--- config.mk ---
export PLATFORM = asap7
export DESIGN_NAME = pmp_entry_match
export DESIGN_NICKNAME = d
export VERILOG_FILES = /design/src/rtl/pmp_pkg.sv /design/src/rtl/pmp_entry_match.sv
export SDC_FILE = /design/constraint.sdc
export NUM_CORES = 1
export LEC_CHECK = 0
export BUFFER_PORTS_ARGS = -buffer_cell BUFx2_ASAP7_75t_R
export CAP_MARGIN = 20
export CELL_PAD_IN_SITES_DETAIL_PLACEMENT = 0
export CELL_PAD_IN_SITES_GLOBAL_PLACEMENT = 1
export CORE_UTILIZATION = 41
export CORNER = TC
export DETAILED_ROUTE_END_ITERATION = 8
export GPL_ROUTABILITY_DRIVEN = 1
export PLACE_DENSITY = 0.84
export SLEW_MARGIN = 10
export SYNTH_ARGS = -nofsm -noshare
export SYNTH_HDL_FRONTEND = slang
export SYNTH_SLANG_ARGS = --single-unit
--- constraint.sdc ---
# times in ps, capacitances in fF
create_clock -name vclk -period 450
set_input_delay 0 -clock vclk [all_inputs]
set_output_delay 0 -clock vclk [all_outputs]
set_load 1 [all_outputs]
--- src/rtl/pmp_pkg.sv ---
// Shared types for the PMP checker: address-matching modes, access kinds,
// and the pmpcfg byte layout.
package pmp_pkg;

  typedef enum logic [1:0] {
    MODE_OFF   = 2'd0,
    MODE_TOR   = 2'd1,
    MODE_NA4   = 2'd2,
    MODE_NAPOT = 2'd3
  } pmp_mode_e;

  typedef enum logic [1:0] {
    ACC_READ  = 2'd0,
    ACC_WRITE = 2'd1,
    ACC_EXEC  = 2'd2,
    ACC_RSVD  = 2'd3
  } access_e;

  localparam int CFG_R    = 0;
  localparam int CFG_W    = 1;
  localparam int CFG_X    = 2;
  localparam int CFG_A_LO = 3;
  localparam int CFG_L    = 7;

  typedef struct packed {
    logic      l;
    logic [1:0] rsvd;
    pmp_mode_e a;
    logic      x;
    logic      w;
    logic      r;
  } pmp_cfg_t;

endpackage

--- src/rtl/pmp_entry_match.sv ---
// Combinational region test for one PMP entry: reports whether the first
// and last byte of an access fall inside the entry's region.
module pmp_entry_match
  import pmp_pkg::*;
(
  input  logic [1:0]  mode,
  input  logic [31:0] addr,
  input  logic [31:0] prev,
  input  logic [31:0] req_addr,
  input  logic [1:0]  size,
  output logic        full,
  output logic        partial
);

  logic [33:0] first;
  logic [33:0] last;
  logic [33:0] lo;
  logic [33:0] hi;
  logic [33:0] nmask;
  logic        in_f;
  logic        in_l;

  always_comb begin
    first = {2'b00, req_addr};
    unique case (size)
      2'd0:    last = first;
      2'd1:    last = first + 34'd1;
      default: last = first + 34'd3;
    endcase
    lo = {prev, 2'b00};
    hi = {addr, 2'b00};
    // addr ^ (addr+1) sets the trailing ones plus the next bit: the NAPOT size
    nmask = ~{addr ^ (addr + 32'd1), 2'b11};
    in_f = 1'b0;
    in_l = 1'b0;
    unique case (mode)
      MODE_TOR: begin
        in_f = (first >= lo) && (first < hi);
        in_l = (last >= lo) && (last < hi);
      end
      MODE_NA4: begin
        in_f = (first[33:2] == addr);
        in_l = (last[33:2] == addr);
      end
      MODE_NAPOT: begin
        in_f = ((first ^ hi) & nmask) == 34'd0;
        in_l = ((last ^ hi) & nmask) == 34'd0;
      end
      default: ;
    endcase
  end

  assign full    = in_f & in_l;
  assign partial = in_f ^ in_l;

endmodule

; ---- Word-level counts from Yosys, hierarchy flattened
; Index checks and enable logic that the tools add are counted.
[totals]
inputBits = 100
mem_count = 0
romBits = 0
out_inout_bits = 2
ram_bits = 0
latch_bits = 0
reg_bits = 0
[op_classes]
div_mod_pow = 0
bitwise_logic = 8
eq_ne = 6
n_reduce_logical = 5
magnitude_cmp = 4
mux = 3
shift = 0
mul = 0
add_sub_neg = 3
[ops]
columns = cell, count
row1 = $and 34x34->34, 2
row2 = $logic_not 34->1, 2
row3 = $pmux 33 s2, 1
row4 = $ge 32x34->1, 1
row5 = $ge 34x34->1, 1
row6 = $lt 32x34->1, 1
row7 = $lt 34x34->1, 1
row8 = $not 34->34, 1
row9 = $xor 32x34->34, 1
row10 = $xor 34x34->34, 1
row11 = $add 32x1->33 const B, 1
row12 = $add 32x2->33 const B, 1
row13 = $add 32x1->32 const B, 1
row14 = $eq 30x32->1, 1
row15 = $eq 32x32->1, 1
row16 = $xor 32x32->32, 1
row17 = $pmux 1 s3, 2
row18 = $eq 2x1->1 const B, 2
row19 = $eq 2x2->1 const B, 2
row20 = $logic_and 1x1->1, 2
row21 = $logic_not 2->1, 1
row22 = $and 1x1->1, 1
row23 = $xor 1x1->1, 1

; ---- Longest topological paths before layout
; Gate-level depths: netlist of run 1.
[logic_depth]
depth_word = 7
depth_mapped = 14
mapped_depth_nobuf = 12

; ---- Worst setup path before layout of run 1
; Ideal clock, no wire load.
[synth_path]
path_kind = input port to output port
startpoint = input port req_addr[16]
endpoint = output port partial
setup_slack_ps = -18.8
cell_stages = 13
n_path_buf = 1
arrival_time_ps = 468.8
path_cell_list = BUFx4f -> AND5x2 -> AND5x2 -> AND4x2 -> AND3x1 -> XNOR2x2 -> OR2x2 -> OR5x1 -> OR5x1 -> OA221x2 -> AO222x2 -> XNOR2x1 -> OA21x2
[synth_between]
elab_chain_cells = 7
[synth_rtl]
columns = element, line_no
row1 = start: declaration, pmp_entry_match.sv:9  ; input logic [31:0] req_addr,
row2 = "parallel branches: the longest is 6 deep, another holds $ge 34x34->1", n/a
row3 = $xor 1x1->1 *, pmp_entry_match.sv:54  ; assign partial = in_f ^ in_l;
row4 = end: declaration, pmp_entry_match.sv:12  ; output logic partial
; Mark *: on every way between the ends.

; ---- Final worst setup path of run 1
; Same ends and word-level chain as after synthesis.

==> results of run 1 <==
## power groups by stage
stage          combinational [W]  clock, W  sequential [W]
6_report                0.000216         0               0
5_1_grt                 0.000224         0               0
4_1_cts                 0.000215         0               0
3_5_place_dp            0.000213         0               0
3_3_place_gp            0.000212         0               0
2_1_floorplan           0.000159         0               0
## cell usage after synthesis (all sizes together)
cell type,count
AOI211,5
OA31,4
AND4,33
OR2,18
INV,93
NOR3,2
OA221,2
OA222,1
BUF,42
AO211,3
AO32,8
XOR2,11
AND5,17
OR4,10
OAI21,16
OA21,31
AND2,36
NOR2,19
OR3,20
AO21,39
AO222,4
AOI221,5
AO22,7
AO221,12
AOI21,9
AND3,35
MAJ,36
AOI22,7
NAND2,35
OA22,9
OA211,24
AO31,3
OAI22,6
XNOR2,103
NAND3,7
OR5,6
## final cells by class
| cell class | count | area (um2) |
|---|---|---|
| Timing Repair Buffer | 226 | 19.0 |
| Tap cell | 102 | 2.97 |
| Fill cell | 1123 | 93.1 |
| Multi-Input combinational cell | 583 | 72.0 |
| Inverter | 93 | 4.07 |
## per-stage QoR
step	area [um2]	hold slack [ps]	utilization, %	instances	setup TNS (ps)
after CTS	97.9	52.2	51.2	1004	-31.5
after floorplan	80.2	17.9	-	718	-5.91
after global routing	98.0	54.0	51.3	1004	-50.2
after global placement	96.8	53.4	50.6	997	-49.4
final	98.0	52.1	51.3	1004	-32.0
after detailed placement	96.8	53.5	50.6	997	-52.1
## worst max-delay path by stage
stage	cells after the start	startpoint	slack (ps)	endpoint
floorplan	13	req_addr[22]	-6	partial
global placement	14	req_addr[22]	-35	partial
detailed placement	14	req_addr[22]	-36	partial
CTS	14	req_addr[16]	-26	partial
global route	14	req_addr[16]	-36	partial
finish	14	req_addr[16]	-26	partial
## kinds of logic after synthesis
logic type / synth area share (%)
adders and majority gates: 5.95
AOI/OAI and AO/OA: 31.0
xor gates and xnor gates: 23.1
and+or+nand+nor: 30.2
buffers and inverters: 9.73
## per-layer routing
layer	wire, um	global-route usage (%)
M2	828	24.2
M3	1150	23.4
M4	193	1.01
M5	67	1.46
M6	0	0
M7	0	0
## repair_timing
action                                  CTS  global route
resized for setup                        16             1
hold endpoints to repair                  0             0
setup buffers                             7             0
endpoints found under the setup margin    2             2
pin swaps                                13             4
==> results.yml, run 1 <==
timing:
  worst_pin_slew_ps: 52.0
  hold_viol: 0
  fin_crit_sh_pct: 106
  worst_slack_ps: -25.7
  slew_viol_final: 0
  rsz0062_at_grt: "yes"
  min_period_ps: 476
  slew-limit-headroom_pct: 83.8
  finalSetupViolCount: 2
  fmax_ghz: 2.10
setup_path:
  critPathKind: "in2out"
  cp_slowest_stage_delay_ps: 51
  worstPathMaxFanout: 4
  path_cells: "BUFx12f > AND5x2 > AND5x2 > AND4x2 > AND3x4 > XNOR2x2 > OR2x2 > OR5x1 > OR5x1 > OA221x2 > AO222x2 > XNOR2x1 > OA21x2 > BUFx3"
  crit_family: "simple AND/OR/NAND/NOR gates"
  cp.required_ps: 450
  slowest_stage: "OR5x1"
  cp.arrival_ps: 476
  crit_path_end_kind: "primary output"
  crit_buf_inv: 2
  cp-start-kind: "input pin"
cells_and_area:
  final_common_cell: "BUFx3"
  fin_nets: 1004
  clkbuf_count: 0
  antenna_cells: 0
  seq_cells: 0
  area.growth.synth_to_final_pct: 23.5
  seq_area_um2: 0
  drive_above_1_share_pct: 58.2
  mostFrequentLayoutCells: "BUFx3 (123), XNOR2x2 (100), BUFx2 (96)"
routing:
  viasPerCell: 7.52
  drtIter0Drc: 157
  drc: 0
  drtPass1Iterations: 4
  wl_per_cell_um: 2.23
  vias: 7550
  ant_nets: 0
  wl_mm: 2.24
placed_design:
  pre_cts_slack_ps: -35.9
  dp_hpwl_mm: 1.97
  finalWeightedCongestion: 0.634
  io_buffers: 102
floorplan:
  dieHeight_um: 15.9
  dieArea_um2: 253
  rows: 51
  num_io_pins: 102
  coreArea_um2: 191
  initial_core_util_pct: 41.5
  die_width_um: 15.9
min_path:
  holdCritStartpoint: "mode[0]"
  worstHoldEndpoint: "partial"
  hold_path_class: "in2out"
  whs_path_depth: 3
pwr:
  power_w: 0.000216
  combPwrFrac_pct: 100.0
  sw_frac_of_total_pct: 45.9
  power.density_nw_per_um2: 2210
  p_int_w: 0.000117
  switchingPower_w: 0.0000993
  ir_drop_mv: 0.518
  leakage_nw: 82.6
  pwr-share-seq_pct: 0
  clkPwrFrac_pct: 0
global_route:
  grt_pass1_vias: 6951
  grt_usage_pct: 10.5
  grt_pass1_wl_mm: 3.44
  grt_start_max_net_pins: 13
  gr-total-overflow: 0
synth:
  synth_area_leaders: "XNOR2x2 (20%), MAJx2 (6.0%), INVx1 (5.1%), AO21x1 (4.3%), OA21x2 (4.0%)"
  syn-cell-area_um2: 79.4
  avgSynthCellArea_um2: 0.111
  yosys.area.top_type: "XNOR2x2"
  ys_types: 46
  synth_warnings: 1
  yosysSeqAreaShare_pct: 0
  syn_nets: 818
  synthCells: 718
  yosys.area.top_type_share_pct: 20.2
status:
  status: "finished, violations left"
  failed_checks: "setup timing"
clock_tree:
  hold_buffers: 0
run:
  cap_violations: 0
Power figures use the tool's default switching activity.
==> run 2, diff against run 1 <==
--- a/config.mk
+++ b/config.mk
@@ -18,3 +18,4 @@
 export SYNTH_ARGS = -nofsm -noshare
 export SYNTH_HDL_FRONTEND = slang
 export SYNTH_SLANG_ARGS = --single-unit
+export TNS_END_PERCENT = 1
==> results.yml, run 2 (synthesis results as in run 1) <==
floorplan:
  dieArea_um2: 253
  num_io_pins: 102
  coreArea_um2: 191
  dieHeight_um: 15.9
  rows: 51
  initial_core_util_pct: 41.5
  die_width_um: 15.9
global_route:
  grt_start_max_net_pins: 13
  grt_pass1_wl_mm: 3.44
  grt_pass1_vias: 6951
  grt_use_m4_pct: 1.01
  gr-total-overflow: 0
  grt-busiest-layer: "M2"
  gr-usage-m2_pct: 24.2
  grtUsagem3_pct: 23.4
  grt_usage_pct: 10.5
setup_path:
  crit_buf_inv: 2
  crit_family: "simple AND/OR/NAND/NOR gates"
  path_cells: "BUFx12f > AND5x2 > AND5x2 > AND4x2 > AND3x4 > XNOR2x2 > OR2x2 > OR5x1 > OR5x1 > OA221x2 > AO222x2 > XNOR2x1 > OA21x2 > BUFx3"
  critPathKind: "in2out"
  crit_path_end_kind: "primary output"
  cp-startpoint: "req_addr[16]"
  crit_end: "partial"
  cp.required_ps: 450
  cp-start-kind: "input pin"
  cp.arrival_ps: 476
  cp_slowest_stage_delay_ps: 51
  worstPathMaxFanout: 4
  slowest_stage: "OR5x1"
  crit_cells: 14
routing:
  viasPerCell: 7.53
  wl_per_cell_um: 2.23
  drtIter0Drc: 157
  drtPass1Iterations: 4
  vias: 7564
  ant_nets: 0
  drc: 0
  wl_mm: 2.24
timing:
  worst_slack_ps: -25.9
  fmax_ghz: 2.10
  fin_crit_sh_pct: 106
  hold_viol: 0
  finalSetupViolCount: 2
  slew-limit-headroom_pct: 83.7
  worst_pin_slew_ps: 52.0
  slew_viol_final: 0
  min_period_ps: 476
  rsz0062_at_grt: "yes"
pwr:
  power.density_nw_per_um2: 2210
  ir_drop_mv: 0.518
  leakage_nw: 82.6
status:
  status: "finished, violations left"
  failed_checks: "setup timing"
cells_and_area:
  fill_cells: 1123
  fin_nets: 1004
  layout.cells.non_filler: 1004
  seq_cells: 0
  mostFrequentLayoutCells: "BUFx3 (123), XNOR2x2 (100), BUFx2 (96)"
  area.growth.synth_to_final_pct: 23.5
  antenna_cells: 0
  clkbuf_count: 0
  seq_area_um2: 0
  final_common_cell: "BUFx3"
  drive_above_1_share_pct: 58.2
placed_design:
  finalWeightedCongestion: 0.634
  pre_cts_slack_ps: -35.9
  dp_cells: 997
  dp_hpwl_mm: 1.97
  io_buffers: 102
run:
  cap_violations: 0
min_path:
  whs_path_depth: 3
  holdCritStartpoint: "mode[0]"
  hold_path_class: "in2out"
clock_tree:
  hold_buffers: 0
## run 2: cell counts in the layout (fill, tap and decap cells not counted)
No cell type changed its count.
## run 2: repair_timing
item                                    in CTS  in global routing
pin swaps                                   13                  3
resized for setup                           16                  1
setup buffers                                7                  0
endpoints found under the setup margin       2                  2
## run 2: worst min-delay path by stage
stage | end | slack (ps)
after detailed placement | partial | 53
after global routing | partial | 54
after floorplan | partial | 18
after global placement | partial | 53
after CTS | partial | 52
final | partial | 52
## run 2: area by class of cell
type	instances	area, um2	share of cell area (%)
well taps	102	2.97	3.03
repair buffers	226	19.0	19.4
multi-input cells	583	72.0	73.4
inverters	93	4.07	4.15
## run 2: tightest hold or removal path, delay by kind of cell
family / cells / cell delay [ps]
buffers and inverters: 2 / 31
AO/OA/AOI/OAI: 1 / 21
## run 2: layer usage
| layer | routed length (um) | vias to the layer above |
|---|---|---|
| M7 | 0 | - |
| M5 | 68 | 0 |
| M1 | - | 2968 |
| M3 | 1150 | 431 |
| M2 | 826 | 4114 |
| M4 | 196 | 51 |
| M6 | 0 | 0 |
## run 2: through the flow
stage | instance area [um2] | hold WS (ps) | utilization, % | total power [W] | setup TNS [ps]
final | 98.0 | 52.1 | 51.3 | 0.000216 | -32.4
after global routing | 98.0 | 54.0 | 51.3 | 0.000224 | -50.0
after CTS | 97.9 | 52.2 | 51.2 | 0.000215 | -31.5
after detailed placement | 96.8 | 53.5 | 50.6 | 0.000213 | -52.1
after global placement | 96.8 | 53.4 | 50.6 | 0.000212 | -49.4
after floorplan | 80.2 | 17.9 | - | 0.000159 | -5.91
## run 2: power breakdown
group / total [W] / switching (W) / internal (W)
logic: 0.000216 / 0.0000993 / 0.000117
registers: 0 / 0 / 0
clock network: 0 / 0 / 0
total: 0.000216 / 0.0000993 / 0.000117
==> run 3, diff against run 2 <==
--- a/config.mk
+++ b/config.mk
@@ -9,11 +9,11 @@
 export CAP_MARGIN = 20
 export CELL_PAD_IN_SITES_DETAIL_PLACEMENT = 0
 export CELL_PAD_IN_SITES_GLOBAL_PLACEMENT = 1
-export CORE_UTILIZATION = 41
+export CORE_UTILIZATION = 46
 export CORNER = TC
 export DETAILED_ROUTE_END_ITERATION = 8
 export GPL_ROUTABILITY_DRIVEN = 1
-export PLACE_DENSITY = 0.84
+export PLACE_DENSITY = 0.89
 export SLEW_MARGIN = 10
 export SYNTH_ARGS = -nofsm -noshare
 export SYNTH_HDL_FRONTEND = slang
==> constraint.sdc (replaced) <==
# times in ps, capacitances in fF
create_clock -name vclk -period 510
set_input_delay 0 -clock vclk [all_inputs]
set_output_delay 0 -clock vclk [all_outputs]
set_load 1 [all_outputs]
==> results.yml, run 3 (synthesis results as in run 1) <==
status:
  status: "complete, no violations"
min_path:
  holdCritStartpoint: "mode[0]"
  hold_path_class: "in2out"
  whs_path_depth: 3
  worstHoldEndpoint: "partial"
timing:
  min_period_ps: 499
  hold_viol: 0
  worst_pin_slew_ps: 61.0
  fmax_ghz: 2.01
  fin_crit_sh_pct: 97.8
  final.setup.tns_ps: 0
  worst_slack_ps: 11.4
  finalSetupViolCount: 0
  slew_viol_final: 0
  rsz0062_at_grt: "no"
  slew-limit-headroom_pct: 80.9
routing:
  wl_mm: 2.04
  vias: 7132
  drtIter0Drc: 251
  drc: 0
  wl_per_cell_um: 2.24
  drtPass1Iterations: 4
  ant_nets: 0
  viasPerCell: 7.85
run:
  cap_violations: 0
placed_design:
  dp_hpwl_mm: 1.74
  io_buffers: 102
  pre_cts_slack_ps: 16.0
  finalWeightedCongestion: 0.597
pwr:
  ir_drop_mv: 0.403
  leakage_nw: 68.5
  power.density_nw_per_um2: 1960
clock_tree:
  hold_buffers: 0
  post_cts_resized: 0
  cts_setup_buffers: 0
setup_path:
  path_cells: "BUFx2 > AND4x2 > AND2x4 > AND4x2 > AND3x1 > XNOR2x2 > OR2x2 > OR5x1 > OR5x1 > OA221x2 > AO222x2 > XNOR2x1 > OA21x2 > BUFx2"
  cp-start-kind: "input pin"
  critPathKind: "in2out"
  crit_path_end_kind: "primary output"
  slowest_stage: "AND4x2"
  crit_cells: 14
  cp.required_ps: 510
  crit_family: "simple AND/OR/NAND/NOR gates"
  cp.arrival_ps: 499
  cp_slowest_stage_delay_ps: 53
  crit_buf_inv: 2
  worstPathMaxFanout: 8
floorplan:
  num_io_pins: 102
  coreArea_um2: 169
  dieArea_um2: 229
  initial_core_util_pct: 46.9
  dieHeight_um: 15.1
  rows: 48
  die_width_um: 15.1
global_route:
  grt-busiest-layer: "M2"
  grt_pass1_vias: 6445
  grt_pass1_wl_mm: 3.12
  gr-total-overflow: 0
  grt_start_max_net_pins: 15
  gr-usage-m2_pct: 24.6
  grt_usage_pct: 10.3
  grtUsagem3_pct: 21.8
  grt_use_m4_pct: 1.20
cells_and_area:
  antenna_cells: 0
  fin_nets: 915
  final_common_cell: "BUFx2"
  seq_cells: 0
  area.growth.synth_to_final_pct: 12.2
  seq_area_um2: 0
  fill_cells: 985
  drive_above_1_share_pct: 53.3
  clkbuf_count: 0
  mostFrequentLayoutCells: "BUFx2 (102), XNOR2x2 (100), INVx1 (93)"
run 3: worst max path at each step:
stage,startpoint,to,slack (ps)
after CTS,req_addr[17],partial,15
final,req_addr[6],partial,11
after global placement,req_addr[6],partial,20
after global routing,req_addr[6],partial,5
after floorplan,req_addr[16],partial,41
after detailed placement,req_addr[17],partial,16
run 3: routing by layer:
metal	wire, um	share of wire, %
M2	789	39
M3	1010	49
M4	175	8.6
M5	66	3.2
M6	0	0
M7	0	0
run 3: power breakdown:
part | switching (W) | total, W | leakage [nW] | internal [W]
combinational | 0.0000840 | 0.000175 | 68.5 | 0.0000909
clock | 0 | 0 | 0 | 0
sequential | 0 | 0 | 0 | 0
total | 0.0000840 | 0.000175 | 68.5 | 0.0000909
run 3: layout make-up:
type               count  area (um2)  share of cell area (%)
multi-input cells    583        71.7                    80.4
well taps             96        2.80                    3.14
repair buffers       137        10.6                    11.8
inverters             93        4.07                    4.57
run 3: stage by stage:
| stage | hold WS [ps] | cells | total power [W] | util, % | instance area (um2) |
|---|---|---|---|---|---|
| after detailed placement | 53.7 | 909 | 0.000174 | 52.6 | 89.1 |
| after floorplan | 17.9 | 718 | 0.000139 | - | 79.4 |
| after global routing | 55.9 | 909 | 0.000182 | 52.6 | 89.1 |
| after CTS | 53.8 | 909 | 0.000174 | 52.6 | 89.1 |
| after global placement | 53.9 | 909 | 0.000173 | 52.6 | 89.1 |
| final | 53.6 | 909 | 0.000175 | 52.6 | 89.1 |
